`config.mk`:
```
export PLATFORM = ihp-sg13g2
export DESIGN_NAME = lif_array
export DESIGN_NICKNAME = d
export VERILOG_FILES = /design/src/rtl/lif_array.sv
export SDC_FILE = /design/constraint.sdc
export NUM_CORES = 1
export LEC_CHECK = 0
export ABC_AREA = 1
export BUFFER_PORTS_ARGS = -buffer_cell sg13g2_buf_2
export CAP_MARGIN = 5
export CORE_UTILIZATION = 43
export DETAILED_ROUTE_END_ITERATION = 8
export GPL_TIMING_DRIVEN = 0
export SLEW_MARGIN = 15
export SYNTH_ARGS = -nofsm -noshare
export SYNTH_HDL_FRONTEND = slang
export SYNTH_SLANG_ARGS = --single-unit
```
`constraint.sdc`:
```
create_clock -name clk -period 6.8 [get_ports clk]
set_input_delay 1.36 -clock clk [delete_from_list [all_inputs] [get_ports clk]]
set_output_delay 1.36 -clock clk [all_outputs]
set_load 0.01 [all_outputs]
```
`src/rtl/lif_array.sv`:
```
// rtl/lif_array.sv - bank of N_CH leaky integrate-and-fire neurons with refractory hold,
// saturating membrane, selectable reset-on-spike mode and a shared running spike counter.
module lif_array #(
  parameter int N_CH       = 4,
  parameter int W          = 8,
  parameter int LEAK_SHIFT = 1,
  parameter int REFRACT    = 2,
  parameter int CNT_W      = 16
) (
  input  logic                clk,
  input  logic                rst_n,
  input  logic [N_CH*W-1:0]   current,
  input  logic [W-1:0]        threshold,
  input  logic                step_en,
  input  logic                sub_mode,
  input  logic                cnt_clr,
  output logic [N_CH*W-1:0]   state,
  output logic [N_CH-1:0]     spike,
  output logic [CNT_W-1:0]    spike_count
);

  localparam logic [3:0]   REFRACT_V = 4'(REFRACT);
  localparam logic [W-1:0] V_MAX     = {W{1'b1}};

  logic [W-1:0]     v_q   [N_CH];
  logic [W-1:0]     v_d   [N_CH];
  logic [3:0]       r_q   [N_CH];
  logic [3:0]       r_d   [N_CH];
  logic [W:0]       sum   [N_CH];
  logic [W-1:0]     sat   [N_CH];
  logic [N_CH-1:0]  spike_q, spike_d;
  logic [CNT_W-1:0] cnt_q, cnt_d, pop;

  always_comb begin
    for (int k = 0; k < N_CH; k++) begin
      v_d[k]     = v_q[k];
      r_d[k]     = r_q[k];
      spike_d[k] = 1'b0;
      sum[k]     = {1'b0, current[k*W +: W]} + {1'b0, v_q[k] >> LEAK_SHIFT};
      // The extra sum bit is the overflow flag: clamp rather than wrap.
      sat[k]     = sum[k][W] ? V_MAX : sum[k][W-1:0];
      if (step_en) begin
        if (r_q[k] != 4'd0) begin
          r_d[k] = r_q[k] - 4'd1;
          v_d[k] = '0;
        end else if (sat[k] >= threshold) begin
          spike_d[k] = 1'b1;
          r_d[k]     = REFRACT_V;
          v_d[k]     = sub_mode ? (sat[k] - threshold) : '0;
        end else begin
          v_d[k] = sat[k];
        end
      end
    end
  end

  always_comb begin
    pop = '0;
    for (int k = 0; k < N_CH; k++) begin
      pop = pop + CNT_W'(spike_d[k]);
    end
    cnt_d = cnt_q;
    if (cnt_clr) begin
      cnt_d = '0;
    end else if (step_en) begin
      cnt_d = cnt_q + pop;
    end
  end

  always_ff @(posedge clk or negedge rst_n) begin
    if (!rst_n) begin
      for (int k = 0; k < N_CH; k++) begin
        v_q[k] <= '0;
        r_q[k] <= '0;
      end
      spike_q <= '0;
      cnt_q   <= '0;
    end else begin
      for (int k = 0; k < N_CH; k++) begin
        v_q[k] <= v_d[k];
        r_q[k] <= r_d[k];
      end
      spike_q <= spike_d;
      cnt_q   <= cnt_d;
    end
  end

  always_comb begin
    for (int k = 0; k < N_CH; k++) begin
      state[k*W +: W] = v_q[k];
    end
  end

  assign spike       = spike_q;
  assign spike_count = cnt_q;

endmodule

```
`ihp-sg13g2_excerpts/config.mk`:
```
# Some lines of ihp-sg13g2/config.mk
# The design's config.mk overrides what is set with ?=.
export DONT_USE_CELLS += \
sg13g2_lgcp_1 \
sg13g2_sighold \
sg13g2_slgcp_1 \
sg13g2_dfrbp_2
export CORE_MARGIN ?= 17.5
export PLACE_DENSITY ?= 0.65
export MIN_ROUTING_LAYER    ?= Metal2
export MAX_ROUTING_LAYER    ?= Metal5
```
`ihp-sg13g2_excerpts/tech.lef`:
```
# Some lines of ihp-sg13g2/lef/sg13g2_tech.lef
LAYER Metal1
  TYPE ROUTING ;
  DIRECTION HORIZONTAL ;
  PITCH 0.42 ;
  WIDTH 0.16 ;
END Metal1
LAYER Metal2
  TYPE ROUTING ;
  DIRECTION VERTICAL ;
  PITCH 0.48 ;
  WIDTH 0.20 ;
END Metal2
LAYER Metal3
  TYPE ROUTING ;
  DIRECTION HORIZONTAL ;
  PITCH 0.42 ;
  WIDTH 0.20 ;
END Metal3
LAYER Metal4
  TYPE ROUTING ;
  DIRECTION VERTICAL ;
  PITCH 0.48 ;
  WIDTH 0.20 ;
END Metal4
LAYER Metal5
  TYPE ROUTING ;
  DIRECTION HORIZONTAL ;
  PITCH 0.42 ;
  WIDTH 0.20 ;
END Metal5
# Some lines of ihp-sg13g2/lef/sg13g2_stdcell.lef
SITE CoreSite
  CLASS CORE ;
  SIZE 0.48 BY 3.78 ;
END CoreSite
```
`ihp-sg13g2_excerpts/setRC.tcl`:
```
# Some lines of ihp-sg13g2/setRC.tcl
# kohm/um and pF/um, for estimates until the routed wires are extracted.
set_layer_rc -layer Metal2 -resistance 2.53519E-03 -capacitance 1.69121E-04
set_layer_rc -layer Metal3 -resistance 1.54329E-03 -capacitance 1.82832E-04
set_layer_rc -layer Metal4 -resistance 6.31424E-04 -capacitance 1.66454E-04
set_layer_rc -layer Metal5 -resistance 6.84051E-04 -capacitance 8.57431E-05
set_wire_rc -signal -resistance 2.07259E-03 -capacitance 1.73072E-04
set_wire_rc -clock -resistance 2.48603E-03 -capacitance 1.44812E-04
```
`ihp-sg13g2_excerpts/cells.lib`:
```
/* Parts of the Liberty data used for synthesis and timing (excerpt, values as in the source).
   Cells: for some kinds of gate, the type with the most instances after synthesis of the first run.
   It also covers part of the worst setup path after layout of the first run. Delay tables are given
   for some arcs of that path, cut to the rows and columns near its slews and loads. Other cells,
   attributes and tables are omitted. */
/* ihp-sg13g2/lib/sg13g2_stdcell_typ_1p20V_25C.lib */
library (sg13g2_stdcell_typ_1p20V_25C) {
  delay_model : table_lookup;
  capacitive_load_unit (1,pf);
  leakage_power_unit : "1pW";
  time_unit : "1ns";
  voltage_unit : "1V";
  input_threshold_pct_fall : 50;
  input_threshold_pct_rise : 50;
  nom_temperature : 25;
  nom_voltage : 1.2;
  output_threshold_pct_fall : 50;
  output_threshold_pct_rise : 50;
  slew_lower_threshold_pct_fall : 20;
  slew_lower_threshold_pct_rise : 20;
  slew_upper_threshold_pct_fall : 80;
  slew_upper_threshold_pct_rise : 80;
  operating_conditions (sg13g2_stdcell_typ_1p20V_25C) {
    process : 1;
    temperature : 25;
    voltage : 1.2;
  }
  lu_table_template (TIMING_DELAY_7x7ds1) {
    variable_1 : input_net_transition;
    variable_2 : total_output_net_capacitance;
  }
  cell (sg13g2_a21oi_2) {
    area : 14.5152;
    pin (Y) {
      direction : "output";
      function : "!((A1*A2)+B1)";
      timing () {
        related_pin : "A1";
        timing_sense : negative_unate;
        timing_type : combinational;
        cell_fall (TIMING_DELAY_7x7ds1) {
          index_1 ("0.0966, 0.174, 0.3294");
          index_2 ("0.001, 0.0468");
          values ( \
            "0.0637239, 0.17566", \
            "0.0806653, 0.212489", \
            "0.103948, 0.270867" \
          );
        }
      }
    }
    pin (A1) {
      direction : "input";
      capacitance : 0.00581304;
    }
    pin (A2) {
      direction : "input";
      capacitance : 0.00608028;
    }
    pin (B1) {
      direction : "input";
      capacitance : 0.00564011;
    }
  }
  cell (sg13g2_buf_2) {
    area : 9.072;
    pin (X) {
      direction : "output";
      function : "A";
      timing () {
        related_pin : "A";
        timing_sense : positive_unate;
        timing_type : combinational;
        cell_rise (TIMING_DELAY_7x7ds1) {
          index_1 ("0.0186, 0.0966");
          index_2 ("0.001, 0.0468");
          values ( \
            "0.0560683, 0.126202", \
            "0.0935084, 0.164723" \
          );
        }
      }
    }
    pin (A) {
      direction : "input";
      capacitance : 0.00261926;
    }
  }
  cell (sg13g2_dfrbpq_1) {
    area : 48.9888;
    cell_leakage_power : 510.516;
    pin (Q) {
      direction : "output";
      function : "IQ";
    }
    pin (CLK) {
      direction : "input";
      capacitance : 0.00276968;
    }
    pin (D) {
      direction : "input";
      capacitance : 0.00141962;
    }
    pin (RESET_B) {
      direction : "input";
      capacitance : 0.00508666;
    }
    ff (IQ,IQN) {
      clear : "RESET_B'";
      clocked_on : "CLK";
      next_state : "D";
    }
  }
  cell (sg13g2_inv_1) {
    area : 5.4432;
    cell_leakage_power : 63.0032;
    pin (Y) {
      direction : "output";
      function : "!(A)";
    }
    pin (A) {
      direction : "input";
      capacitance : 0.00286745;
    }
  }
  cell (sg13g2_nand2_1) {
    area : 7.2576;
    cell_leakage_power : 81.2456;
    pin (Y) {
      direction : "output";
      function : "!(A*B)";
    }
    pin (A) {
      direction : "input";
      capacitance : 0.00288593;
    }
    pin (B) {
      direction : "input";
      capacitance : 0.00297812;
    }
  }
  cell (sg13g2_nand2_2) {
    area : 10.8864;
    pin (Y) {
      direction : "output";
      function : "!(A*B)";
      timing () {
        related_pin : "A";
        timing_sense : negative_unate;
        timing_type : combinational;
        cell_fall (TIMING_DELAY_7x7ds1) {
          index_1 ("0.0186, 0.0966, 0.174, 0.3294, 0.6408");
          index_2 ("0.001, 0.0468");
          values ( \
            "0.027759, 0.128487", \
            "0.0486642, 0.169885", \
            "0.0604594, 0.205843", \
            "0.0763355, 0.262417", \
            "0.099341, 0.346731" \
          );
        }
      }
    }
    pin (A) {
      direction : "input";
      capacitance : 0.00559162;
    }
    pin (B) {
      direction : "input";
      capacitance : 0.00571313;
    }
  }
  cell (sg13g2_nor2b_2) {
    area : 12.7008;
    pin (Y) {
      direction : "output";
      function : "!(A+!B_N)";
      timing () {
        related_pin : "A";
        timing_sense : negative_unate;
        timing_type : combinational;
        cell_rise (TIMING_DELAY_7x7ds1) {
          index_1 ("0.0186, 0.0966, 0.174");
          index_2 ("0.001, 0.0468");
          values ( \
            "0.0307219, 0.166918", \
            "0.0513053, 0.202243", \
            "0.0617032, 0.235822" \
          );
        }
      }
    }
    pin (A) {
      direction : "input";
      capacitance : 0.00567165;
    }
    pin (B_N) {
      direction : "input";
      capacitance : 0.00268047;
    }
  }
}
```
# ---- The excerpt's cells in the synthesized netlist of the first run
# cell_type count area_um2
set synth_cell_usage {}
lappend synth_cell_usage {nand2_1 132 958.0}
lappend synth_cell_usage {inv_1 70 381.0}
lappend synth_cell_usage {dfrbpq_1 68 3331.2}
lappend synth_cell_usage {nand2_2 49 533.4}
lappend synth_cell_usage {a21oi_2 8 116.1}
lappend synth_cell_usage {nor2b_2 3 38.1}
lappend synth_cell_usage {{other types (23)} 380 4096.3}
lappend synth_cell_usage {{all cells} 710 9454.3}

# ---- Cell delays on the worst setup path of the routed design of the first run
# With extracted wires. A load is pins plus wire; the timer also models wire resistance, so a delay can differ from the table's value at that load.
dict set report layout_path_start {
  path_kind {in2reg}
  port_arrival_ns 1.3600
}
# cell_type arc edge_in_out input_wire_delay_ns in_slew_ns fanout output_load_pF arc_delay_ns
set layout_arcs {}
lappend layout_arcs {buf_2 A->X rise->rise 0.0000 0.0001 2 0.0128 0.0651}
lappend layout_arcs {nand2_2 B->Y rise->fall 0.0001 0.0359 2 0.0103 0.0597}
lappend layout_arcs {o21ai_1 A1->Y fall->rise 0.0001 0.0528 2 0.0095 0.1395}
lappend layout_arcs {nand2_1 A->Y rise->fall 0.0000 0.1267 1 0.0044 0.0764}
lappend layout_arcs {o21ai_1 B1->Y fall->rise 0.0000 0.0548 2 0.0167 0.0980}
lappend layout_arcs {nand2_2 A->Y rise->fall 0.0003 0.1932 1 0.0039 0.0720}
lappend layout_arcs {o21ai_1 B1->Y fall->rise 0.0000 0.0524 2 0.0128 0.0816}
lappend layout_arcs {nand2_2 A->Y rise->fall 0.0001 0.1558 1 0.0053 0.0708}
lappend layout_arcs {o21ai_1 B1->Y fall->rise 0.0000 0.0508 2 0.0168 0.0962}
lappend layout_arcs {nand2_2 A->Y rise->fall 0.0003 0.1933 1 0.0045 0.0741}
lappend layout_arcs {o21ai_1 B1->Y fall->rise 0.0000 0.0539 2 0.0121 0.0799}
lappend layout_arcs {nand2_2 A->Y rise->fall 0.0001 0.1494 1 0.0059 0.0715}
lappend layout_arcs {{[... 15 more ...]} -- -- -- -- -- -- --}
lappend layout_arcs {a21oi_2 A1->Y rise->fall 0.0001 0.0978 2 0.0112 0.0889}
lappend layout_arcs {nor2b_2 A->Y fall->rise 0.0001 0.0620 2 0.0102 0.0713}
lappend layout_arcs {nor2b_2 A->Y rise->fall 0.0001 0.0646 3 0.0144 0.0524}
lappend layout_arcs {nor3_2 C->Y fall->rise 0.0001 0.0389 4 0.0158 0.1198}
lappend layout_arcs {nand3_1 A->Y rise->fall 0.0001 0.1309 3 0.0144 0.1695}
lappend layout_arcs {nor3_2 C->Y fall->rise 0.0002 0.1501 4 0.0154 0.1500}
lappend layout_arcs {nand3_1 A->Y rise->fall 0.0001 0.1419 4 0.0218 0.2260}
lappend layout_arcs {nor3_2 C->Y fall->rise 0.0003 0.2111 3 0.0119 0.1451}
lappend layout_arcs {nand3_1 A->Y rise->fall 0.0000 0.1307 2 0.0100 0.1394}
lappend layout_arcs {nand2_1 A->Y fall->rise 0.0001 0.1169 1 0.0062 0.0678}
lappend layout_arcs {nand2_2 A->Y rise->fall 0.0000 0.0520 1 0.0032 0.0420}
lappend layout_arcs {nor2b_1 A->Y fall->rise 0.0000 0.0319 1 0.0024 0.0477}
dict set report layout_path_end {
  t_arrival_ns 5.2150
  t_required_ns 6.9791
  path_slack_ns 1.7641
}

==> impl_metrics.yaml, run 1 <==
run_status:
  run_status: "complete, but fails checks"
  violations: "max-fanout violations"
routing:
  wl_per_cell_um: 23.7
  via_per_inst: 5.61
  metal4_length_um: 660
  totalWireLength_um: 20300
  drc: 0
  drtPass1Iterations: 4
  dr.max_layer_used: "Metal5"
  drt_first_iter_violations: 295
  ant_nets: 0
  num_vias: 4789
  wl_metal2_um: 10800
  metal3_length_um: 8790
clock_network:
  cts_setup_buffers: 0
  cts.path.max_buffers: 2
  clk_pin_slew_ns: 0.03
  clock_latency_ns: 0.30
  cts_tree: "done"
  cts.htree.levels: 4
  root_buffer: "buf_8"
  cts_hold_buf: 0
  cts.sinks: 68
  cts_resized: 0
  cts_buffers: 17
hold_path:
  whs_path_depth: 2
  hp-class: "reg -> reg"
  hp-start: "r_q[3]$_DFFE_PN0P_"
  holdPathEnd: "r_q[3]$_DFFE_PN0P_"
pwr:
  peakVddDrop_mv: 10.2
  p_comb_frac: 0.437
  p_clk_frac: 0.227
  swShare: 0.341
  p_switching_w: 0.000765
  internal_power_w: 0.00147
  p_per_area_mw_per_mm2: 199
  power_leakage_nw: 686
  p_seq_frac: 0.336
floorplan:
  die_area_mm2: 0.0336
  dieWidth_um: 183
  dieHeight_um: 183
  io_pins: 97
  start_util: 0.445
  core_mm2: 0.0212
  row_count: 38
  taps: 0
timing:
  slew-limit-headroom: 0.892
  tightest_slew_ns: 0.272
  setup_tns_ns: 0
  max_freq_mhz: 199
  whs_ns: 0.288
  hold_viol: 0
  min_period_over_period: 0.741
  finalClockSkew_ns: 0.0156
  setup_violations: 0
  drv_slew: 0
  rsz0062_at_grt: "no"
  fin_crit_ns: 5.04
  drv_fanout: 1
worst_setup_path:
  ff2ff_setup_slack_ns: 2.67
  rr_endpoint: "spike_count[15]$_DFFE_PN0P_"
  timing.rr.start: "state[25]$_DFFE_PN0P_"
  cpMostUsedCell: "nand2_2"
  slowest_stage: "nand3_1"
  crit_path_end_kind: "flip-flop"
  critPathLaunchType: "input port"
  slowest_delay_ns: 0.23
  reg2reg_depth: 38
  worst_ep_arrival_time_ns: 5.21
  path_class: "in -> reg"
  cp.required_ns: 6.98
  crit_fanout: 8
global_routing:
  grt_pass1_wl_um: 31000
  grt_max_degree: 17
  antenna_found_initial: 0
  grt_pass1_vias: 4700
  grt_use_total: 0.0814
  grt.overflow.total: 0
yosys:
  syn_area_mm2: 0.00945
  synthTopCellsByArea: "dfrbpq_1 (35%), nand2_1 (10%), xnor2_1 (8.6%), xor2_1 (6.0%), nand2_2 (5.6%)"
  mappedNetlistNets: 755
  avgSynthCellArea_um2: 13.3
  syn-instance-count: 710
  yosysTopAreaCell: "dfrbpq_1"
  synth_top_area_share: 0.352
  ys_warn_count: 1
  ys_seq_area_frac: 0.352
  yosys.cell_types.count: 29
  ys_seq_elements: 68
  ys.flop_type: "dfrbpq_1"
placement:
  gp_congestion: 0.504
  io_buffer_count: 89
  place_hpwl_um: 16500
cells_and_area:
  nets: 888
  syn2layout_area_growth_pct: 19.1
  drive_gt1_frac: 0.225
  n_antenna_cell: 0
flow_run:
  maxCapViolCount: 0
==> power by group through the flow <==
stage | combinational, W | sequential, W | clock, W
finish | 0.000978 | 0.000752 | 0.000509
global route | 0.00109 | 0.000763 | 0.000537
CTS | 0.000978 | 0.000753 | 0.000519
detailed placement | 0.000972 | 0.000757 | 0
global placement | 0.000941 | 0.000753 | 0
floorplan | 0.000748 | 0.000763 | 0
==> stage by stage <==
stage / cell area, µm² / worst slack (ns) / util / power, W / cells
global placement: 10300 / 1.70 / 0.483 / 0.00169 / 799
global route: 11300 / 1.33 / 0.530 / 0.00239 / 853
floorplan: 9450 / 2.32 / - / 0.00151 / 710
finish: 11300 / 1.76 / 0.530 / 0.00224 / 853
CTS: 11300 / 1.74 / 0.530 / 0.00225 / 853
detailed placement: 10400 / 1.40 / 0.492 / 0.00173 / 824
==> sequential cells by signal, summed over array words and instances, names as in the netlist <==
signal / count
state: 32
r_q: 16
spike_count: 16
spike: 4
==> cell families (layout without fill, tap and decap cells) <==
logic type             after synthesis  in the layout  share of synthesized area
AO/OA/AOI/OAI                      109            109                      0.113
flip-flops                          68             68                      0.352
XOR/XNOR                            95             95                      0.146
AND/OR/NAND/NOR                    338            338                      0.307
buffers and inverters              100            243                     0.0816
==> synth_stat cells, types with 3 or more instances <==
| library cell | n |
|---|---|
| xor2_1 | 39 |
| inv_1 | 70 |
| a22oi_1 | 15 |
| dfrbpq_1 | 68 |
| o21ai_1 | 49 |
| nor2_1 | 42 |
| xnor2_1 | 56 |
| nor2_2 | 5 |
| nor3_2 | 3 |
| a21oi_1 | 34 |
| nand2_1 | 132 |
| nor2b_1 | 17 |
| nor3_1 | 27 |
| nand3_1 | 37 |
| nor2b_2 | 3 |
| nand2b_1 | 15 |
| a21oi_2 | 8 |
| and2_1 | 3 |
| nand2_2 | 49 |
| buf_1 | 12 |
| buf_4 | 6 |
| buf_8 | 7 |
| nand4_1 | 4 |
==> worst max-delay path, delay by kind of cell <==
| kind | cells | cell delay (ns) |
|---|---|---|
| AO/OA/AOI/OAI | 8 | 0.85 |
| AND/OR/NAND/NOR | 28 | 2.70 |
| buffers and inverters | 3 | 0.32 |
==> worst max path at each step <==
stage | start | to | slack (ns) | cells after the start
floorplan | current[9] | spike_count[14]$_DFFE_PN0P_ | 2.32 | 40
global route | current[24] | spike_count[14]$_DFFE_PN0P_ | 1.33 | 39
detailed placement | current[24] | spike_count[15]$_DFFE_PN0P_ | 1.40 | 39
finish | current[24] | spike_count[15]$_DFFE_PN0P_ | 1.76 | 39
global placement | current[24] | spike_count[14]$_DFFE_PN0P_ | 1.70 | 38
CTS | current[24] | spike_count[15]$_DFFE_PN0P_ | 1.74 | 39
==> cell type report <==
class,count,area (µm²)
multi-input cells,542,5350
flip-flops and latches,68,3330
clock inverters,12,65.3
plain buffers,26,354
clock buffers,17,749
fillers,1273,9980
repair buffers,114,989
inverters,74,417
==> layer usage <==
layer   vias to the layer above  GRT usage
Metal1                     2607          -
Metal2                     2084      0.201
Metal3                       96      0.129
Metal4                        2    0.00374
Metal5                        -          0
==> layout by cell type (no fill, tap or decap), types with 8 or more instances in the layout <==
master / n
nand2_1: 132
buf_2: 89
a22oi_1: 15
nand2b_1: 15
buf_8: 8
nand2_2: 49
nand3_1: 37
nor3_1: 27
a21oi_1: 34
inv_1: 82
nor2b_1: 17
buf_1: 37
xnor2_1: 56
xor2_1: 39
o21ai_1: 49
dfrbpq_1: 68
buf_16: 16
a21oi_2: 8
nor2_1: 42
Note: power is estimated with default switching activity, not from simulation.
==> run 2: changes to the inputs <==
PLACE_DENSITY = 0.66   (was default)
clock period = 4.4 ns   (was 6.8 ns; I/O delays follow)
==> run 2 against run 1 <==
Compared with the run above: utilization is 2.8 points higher; critical path depth is 4 higher; the run still ends with max-fanout violations unresolved; hold slack worse by 0.0088 ns; worst setup slack worse by 1.7 ns; die area stayed put; critical endpoint is now spike_count[14]$_DFFE_PN0P_; via count is 6.6% higher; largest cell class unchanged; combinational power is 68% higher; cell count is 6.6% higher; flip-flop and latch count stayed put.
==> impl_metrics.yaml, run 2 (synthesized netlist as in run 1, its figures left out) <==
run_status:
  run_status: "complete, but fails checks"
  violations: "max-fanout violations"
worst_setup_path:
  worst_ep_arrival_time_ns: 4.48
  timing.rr.start: "state[10]$_DFFE_PN0P_"
  slowest_delay_ns: 0.23
  crit_fanout: 4
  reg2reg_depth: 42
  crit_path_end_kind: "flip-flop"
  rr_endpoint: "spike_count[14]$_DFFE_PN0P_"
  ff2ff_setup_slack_ns: 0.51
  slowest_stage: "nor4_2"
  cpMostUsedCell: "buf_1"
  critPathLaunchType: "input port"
  path_class: "in -> reg"
  cp.required_ns: 4.58
floorplan:
  start_util: 0.445
  taps: 0
  die_area_mm2: 0.0336
  core_mm2: 0.0212
  row_count: 38
  dieWidth_um: 183
  dieHeight_um: 183
  io_pins: 97
timing:
  tightest_slew_ns: 0.255
  min_period_over_period: 0.978
  hold_viol: 0
  setup_violations: 0
  finalClockSkew_ns: 0.00543
  rsz0062_at_grt: "yes"
  drv_slew: 0
  max_freq_mhz: 232
  drv_fanout: 1
  layout_setup_ws_ns: 0.0961
  slew-limit-headroom: 0.898
  fin_crit_ns: 4.30
hold_path:
  hp-class: "reg -> reg"
  whs_path_depth: 2
  hp-start: "r_q[3]$_DFFE_PN0P_"
  holdPathEnd: "r_q[3]$_DFFE_PN0P_"
clock_network:
  cts.sinks: 68
  cts_buffers: 17
  clk_pin_slew_ns: 0.03
  clock_latency_ns: 0.29
  cts.path.max_buffers: 2
  cts_tree: "done"
  root_buffer: "buf_8"
  cts.htree.levels: 4
cells_and_area:
  n_antenna_cell: 0
  largest_reg_flops: 32
  mostFrequentLayoutCells: "nand2_1 (122), buf_2 (90), buf_1 (85)"
  nets: 944
  fin_cells: 909
  syn2layout_area_growth_pct: 25.3
  stdcell_area_mm2: 0.0118
  post-route-util: 0.558
  drive_gt1_frac: 0.237
  final_common_cell: "nand2_1"
routing:
  ant_nets: 0
  totalWireLength_um: 21000
  drc: 0
  via_per_inst: 5.62
  drt_first_iter_violations: 309
  metal4_length_um: 453
  num_vias: 5105
  metal3_length_um: 8800
  wl_metal2_um: 11800
  wl_per_cell_um: 23.1
  drtPass1Iterations: 4
  dr.max_layer_used: "Metal5"
placement:
  gp_congestion: 0.494
  place_inst: 824
  io_buffer_count: 89
  postPlaceCellArea_mm2: 0.0104
  place_hpwl_um: 16300
  pre_cts_ws_ns: -0.528
pwr:
  design_power_total_w: 0.00360
  p_per_area_mw_per_mm2: 303
  power_leakage_nw: 660
  peakVddDrop_mv: 6.69
global_routing:
  grt_use_total: 0.0808
  grt.overflow.total: 0
  antenna_found_initial: 0
  grt_pass1_vias: 4866
  grt_pass1_wl_um: 31400
  grt_max_degree: 17
flow_run:
  maxCapViolCount: 0
==> run 2: cell types whose count changed in the layout (fill, tap and decap cells not counted), moves of 4 or more <==
cell / delta
nand2_2: +10
buf_4: +4
nand2_1: -10
buf_1: +48
==> run 2: area by class of cell <==
type / count / area [µm²]
clock inverter: 12 / 65.3
buffer: 26 / 354
fill: 1224 / 9390
sequential: 68 / 3330
inverter: 74 / 419
multi-input combinational: 542 / 5410
timing repair buffer: 170 / 1520
clock buffer: 17 / 749
==> run 2: routing by layer <==
metal / track usage / up-vias
Metal1: - / 2710
Metal2: 0.205 / 2282
Metal3: 0.126 / 111
Metal4: 0 / 2
Metal5: 0 / -
==> run 2: critical path: cells and delay by family <==
| kind | cells | cell delay (ns) |
|---|---|---|
| xor+xnor | 3 | 0.37 |
| simple gates | 23 | 2.02 |
| buf+inv | 14 | 0.98 |
| compound gates | 3 | 0.22 |
==> run 2: worst max path at each step <==
stage / startpoint / end
2_1_floorplan: current[9] / spike_count[14]$_DFFE_PN0P_
3_5_place_dp: current[24] / spike_count[14]$_DFFE_PN0P_
5_1_grt: current[9] / spike_count[14]$_DFFE_PN0P_
6_report: current[9] / spike_count[14]$_DFFE_PN0P_
4_1_cts: current[24] / spike_count[14]$_DFFE_PN0P_
3_3_place_gp: current[24] / spike_count[14]$_DFFE_PN0P_
==> run 2: metrics by stage <==
step / setup TNS, ns / hold WS [ns]
2_1_floorplan: 0 / 0.257
3_3_place_gp: -0.867 / 0.267
3_5_place_dp: -2.93 / 0.273
4_1_cts: 0 / 0.280
5_1_grt: -0.848 / 0.305
6_report: 0 / 0.279
==> run 2: power by group <==
group,internal (W),switching [W]
clock,0.000551,0.000237
combinational,0.000729,0.000912
sequential,0.00107,0.0000942
==> run 2: timing repair <==
action,CTS,global route
resized for setup,0,30
setup buffers,4,52
pin swaps,2,30
cloned,0,0
setup endpoints to repair,6,7
hold buffers,0,0
endpoints found under the hold margin,0,0
==> run 3: changes to the inputs <==
GPL_TIMING_DRIVEN = 1   (was 0)
==> run 3 against run 2 <==
Compared with the run above: the run still ends with max-fanout violations unresolved; worst setup slack improved by 0.18 ns; count of clock-buffer cells in the layout unchanged; clock power about the same; flip-flop and latch count unchanged; power decreased by 1.8%; maximum frequency increased by 4.3%; die area unchanged; utilization decreased by 2.5 points; clock skew increased by 0.0087 ns; global-route usage decreased by 0.31 points; critical path depth decreased by 2.
==> impl_metrics.yaml, run 3 (synthesized netlist as in run 1, its figures left out) <==
worst_setup_path:
  path_class: "in -> reg"
  slowest_delay_ns: 0.19
  crit_family: "simple AND/OR/NAND/NOR gates"
  timing.rr.start: "state[1]$_DFFE_PN0P_"
  crit_fanout: 6
  cpMostUsedCell: "nand2_2"
  crit_path_end_kind: "flip-flop"
  critPathBufInv: 2
  cp.required_ns: 4.57
  rr_endpoint: "spike_count[15]$_DFFE_PN0P_"
  worst_ep_arrival_time_ns: 4.29
  ff2ff_setup_slack_ns: 0.69
  slowest_stage: "nand3_1"
  critPathLaunchType: "input port"
  reg2reg_depth: 40
clock_network:
  clk_pin_slew_ns: 0.03
  cts_hold_buf: 0
  cts_buffers: 17
  root_buffer: "buf_8"
  cts_tree: "done"
  cts.sinks: 68
  cts.htree.levels: 4
  cts.path.max_buffers: 2
  clock_latency_ns: 0.30
flow_run:
  maxCapViolCount: 0
timing:
  whs_ns: 0.283
  drv_slew: 0
  min_period_over_period: 0.938
  setup_tns_ns: 0
  tightest_slew_ns: 0.439
  setup_violations: 0
  drv_fanout: 1
  hold_viol: 0
  fin_crit_ns: 4.13
  slew-limit-headroom: 0.825
  finalClockSkew_ns: 0.0141
  max_freq_mhz: 242
floorplan:
  io_pins: 97
  dieHeight_um: 183
  core_mm2: 0.0212
  die_area_mm2: 0.0336
  row_count: 38
  start_util: 0.445
  taps: 0
  dieWidth_um: 183
global_routing:
  grt_pass1_wl_um: 29900
  grt_max_degree: 17
  grt_pass1_vias: 4713
  antenna_found_initial: 0
  grt.overflow.total: 0
  grt_use_total: 0.0777
routing:
  wl_metal2_um: 10700
  metal4_length_um: 500
  num_vias: 4910
  drtPass1Iterations: 4
  via_per_inst: 5.60
  drt_first_iter_violations: 284
  totalWireLength_um: 19800
  drc: 0
  ant_nets: 0
  wl_per_cell_um: 22.6
  metal3_length_um: 8560
placement:
  place_hpwl_um: 15700
  gp_congestion: 0.495
  io_buffer_count: 96
  postPlaceCellArea_mm2: 0.0102
cells_and_area:
  syn2layout_area_growth_pct: 19.7
  mostFrequentLayoutCells: "nand2_1 (125), buf_2 (99), inv_1 (82)"
  drive_gt1_frac: 0.225
  stdcell_area_mm2: 0.0113
  largest_reg_flops: 32
  final_common_cell: "nand2_1"
  post-route-util: 0.533
  n_antenna_cell: 0
  nets: 912
run_status:
  violations: "max-fanout violations"
  run_status: "complete, but fails checks"
hold_path:
  hp-class: "reg -> reg"
  hp-start: "r_q[3]$_DFFE_PN0P_"
  whs_path_depth: 2
  holdPathEnd: "r_q[3]$_DFFE_PN0P_"
pwr:
  power_leakage_nw: 683
  p_per_area_mw_per_mm2: 312
  peakVddDrop_mv: 8.01
-- run 3: layout make-up --
class	count	area (µm²)
Clock buffer	17	749
Clock inverter	12	65.3
Fill cell	1255	9920
Inverter	74	417
Multi-Input combinational cell	542	5380
Sequential cell	68	3330
Timing Repair Buffer	164	1370
-- run 3: worst reg2reg max path: cells and delay by family (launching register included) --
| kind | cells | stage delay (ns) |
|---|---|---|
| DFF | 1 | 0.23 |
| and+or+nand+nor | 36 | 2.87 |
| xor gates and xnor gates | 1 | 0.11 |
| AOI/OAI and AO/OA | 3 | 0.37 |
-- run 3: metrics by stage --
stage	worst slack (ns)	cells	power (W)
2_1_floorplan	0.405	710	0.00233
3_3_place_gp	0.104	811	0.00261
3_5_place_dp	-0.0138	811	0.00265
4_1_cts	0.280	840	0.00346
5_1_grt	-0.0623	877	0.00376
6_report	0.275	877	0.00353
-- run 3: how the worst max path moves through the flow --
stage / from / endpoint / slack, ns / cells after the start
floorplan: current[9] / spike_count[14]$_DFFE_PN0P_ / 0.40 / 40
CTS: current[0] / spike_count[14]$_DFFE_PN0P_ / 0.28 / 41
detailed placement: current[9] / spike_count[14]$_DFFE_PN0P_ / -0.01 / 40
global placement: current[16] / spike_count[14]$_DFFE_PN0P_ / 0.10 / 41
global route: current[9] / spike_count[15]$_DFFE_PN0P_ / -0.06 / 41
finish: current[9] / spike_count[15]$_DFFE_PN0P_ / 0.27 / 41
-- run 3: repair_timing --
action | CTS | global route
setup endpoints to repair | 0 | 3
endpoints found under the hold margin | 0 | 0
resized for setup | 0 | 10
setup buffers | 0 | 37
-- run 3: power breakdown --
| group | total (W) | internal [W] | switching (W) |
|---|---|---|---|
| combinational | 0.00158 | 0.000681 | 0.000895 |
| sequential | 0.00117 | 0.00107 | 0.0000942 |
| clock | 0.000788 | 0.000552 | 0.000236 |
-- run 3: routing by layer --
metal | track usage | part of all wire | up-vias
Metal1 | - | - | 2647
Metal2 | 0.195 | 0.54 | 2163
Metal3 | 0.123 | 0.43 | 100
Metal4 | 0 | 0.025 | 0
Metal5 | 0 | 0 | -
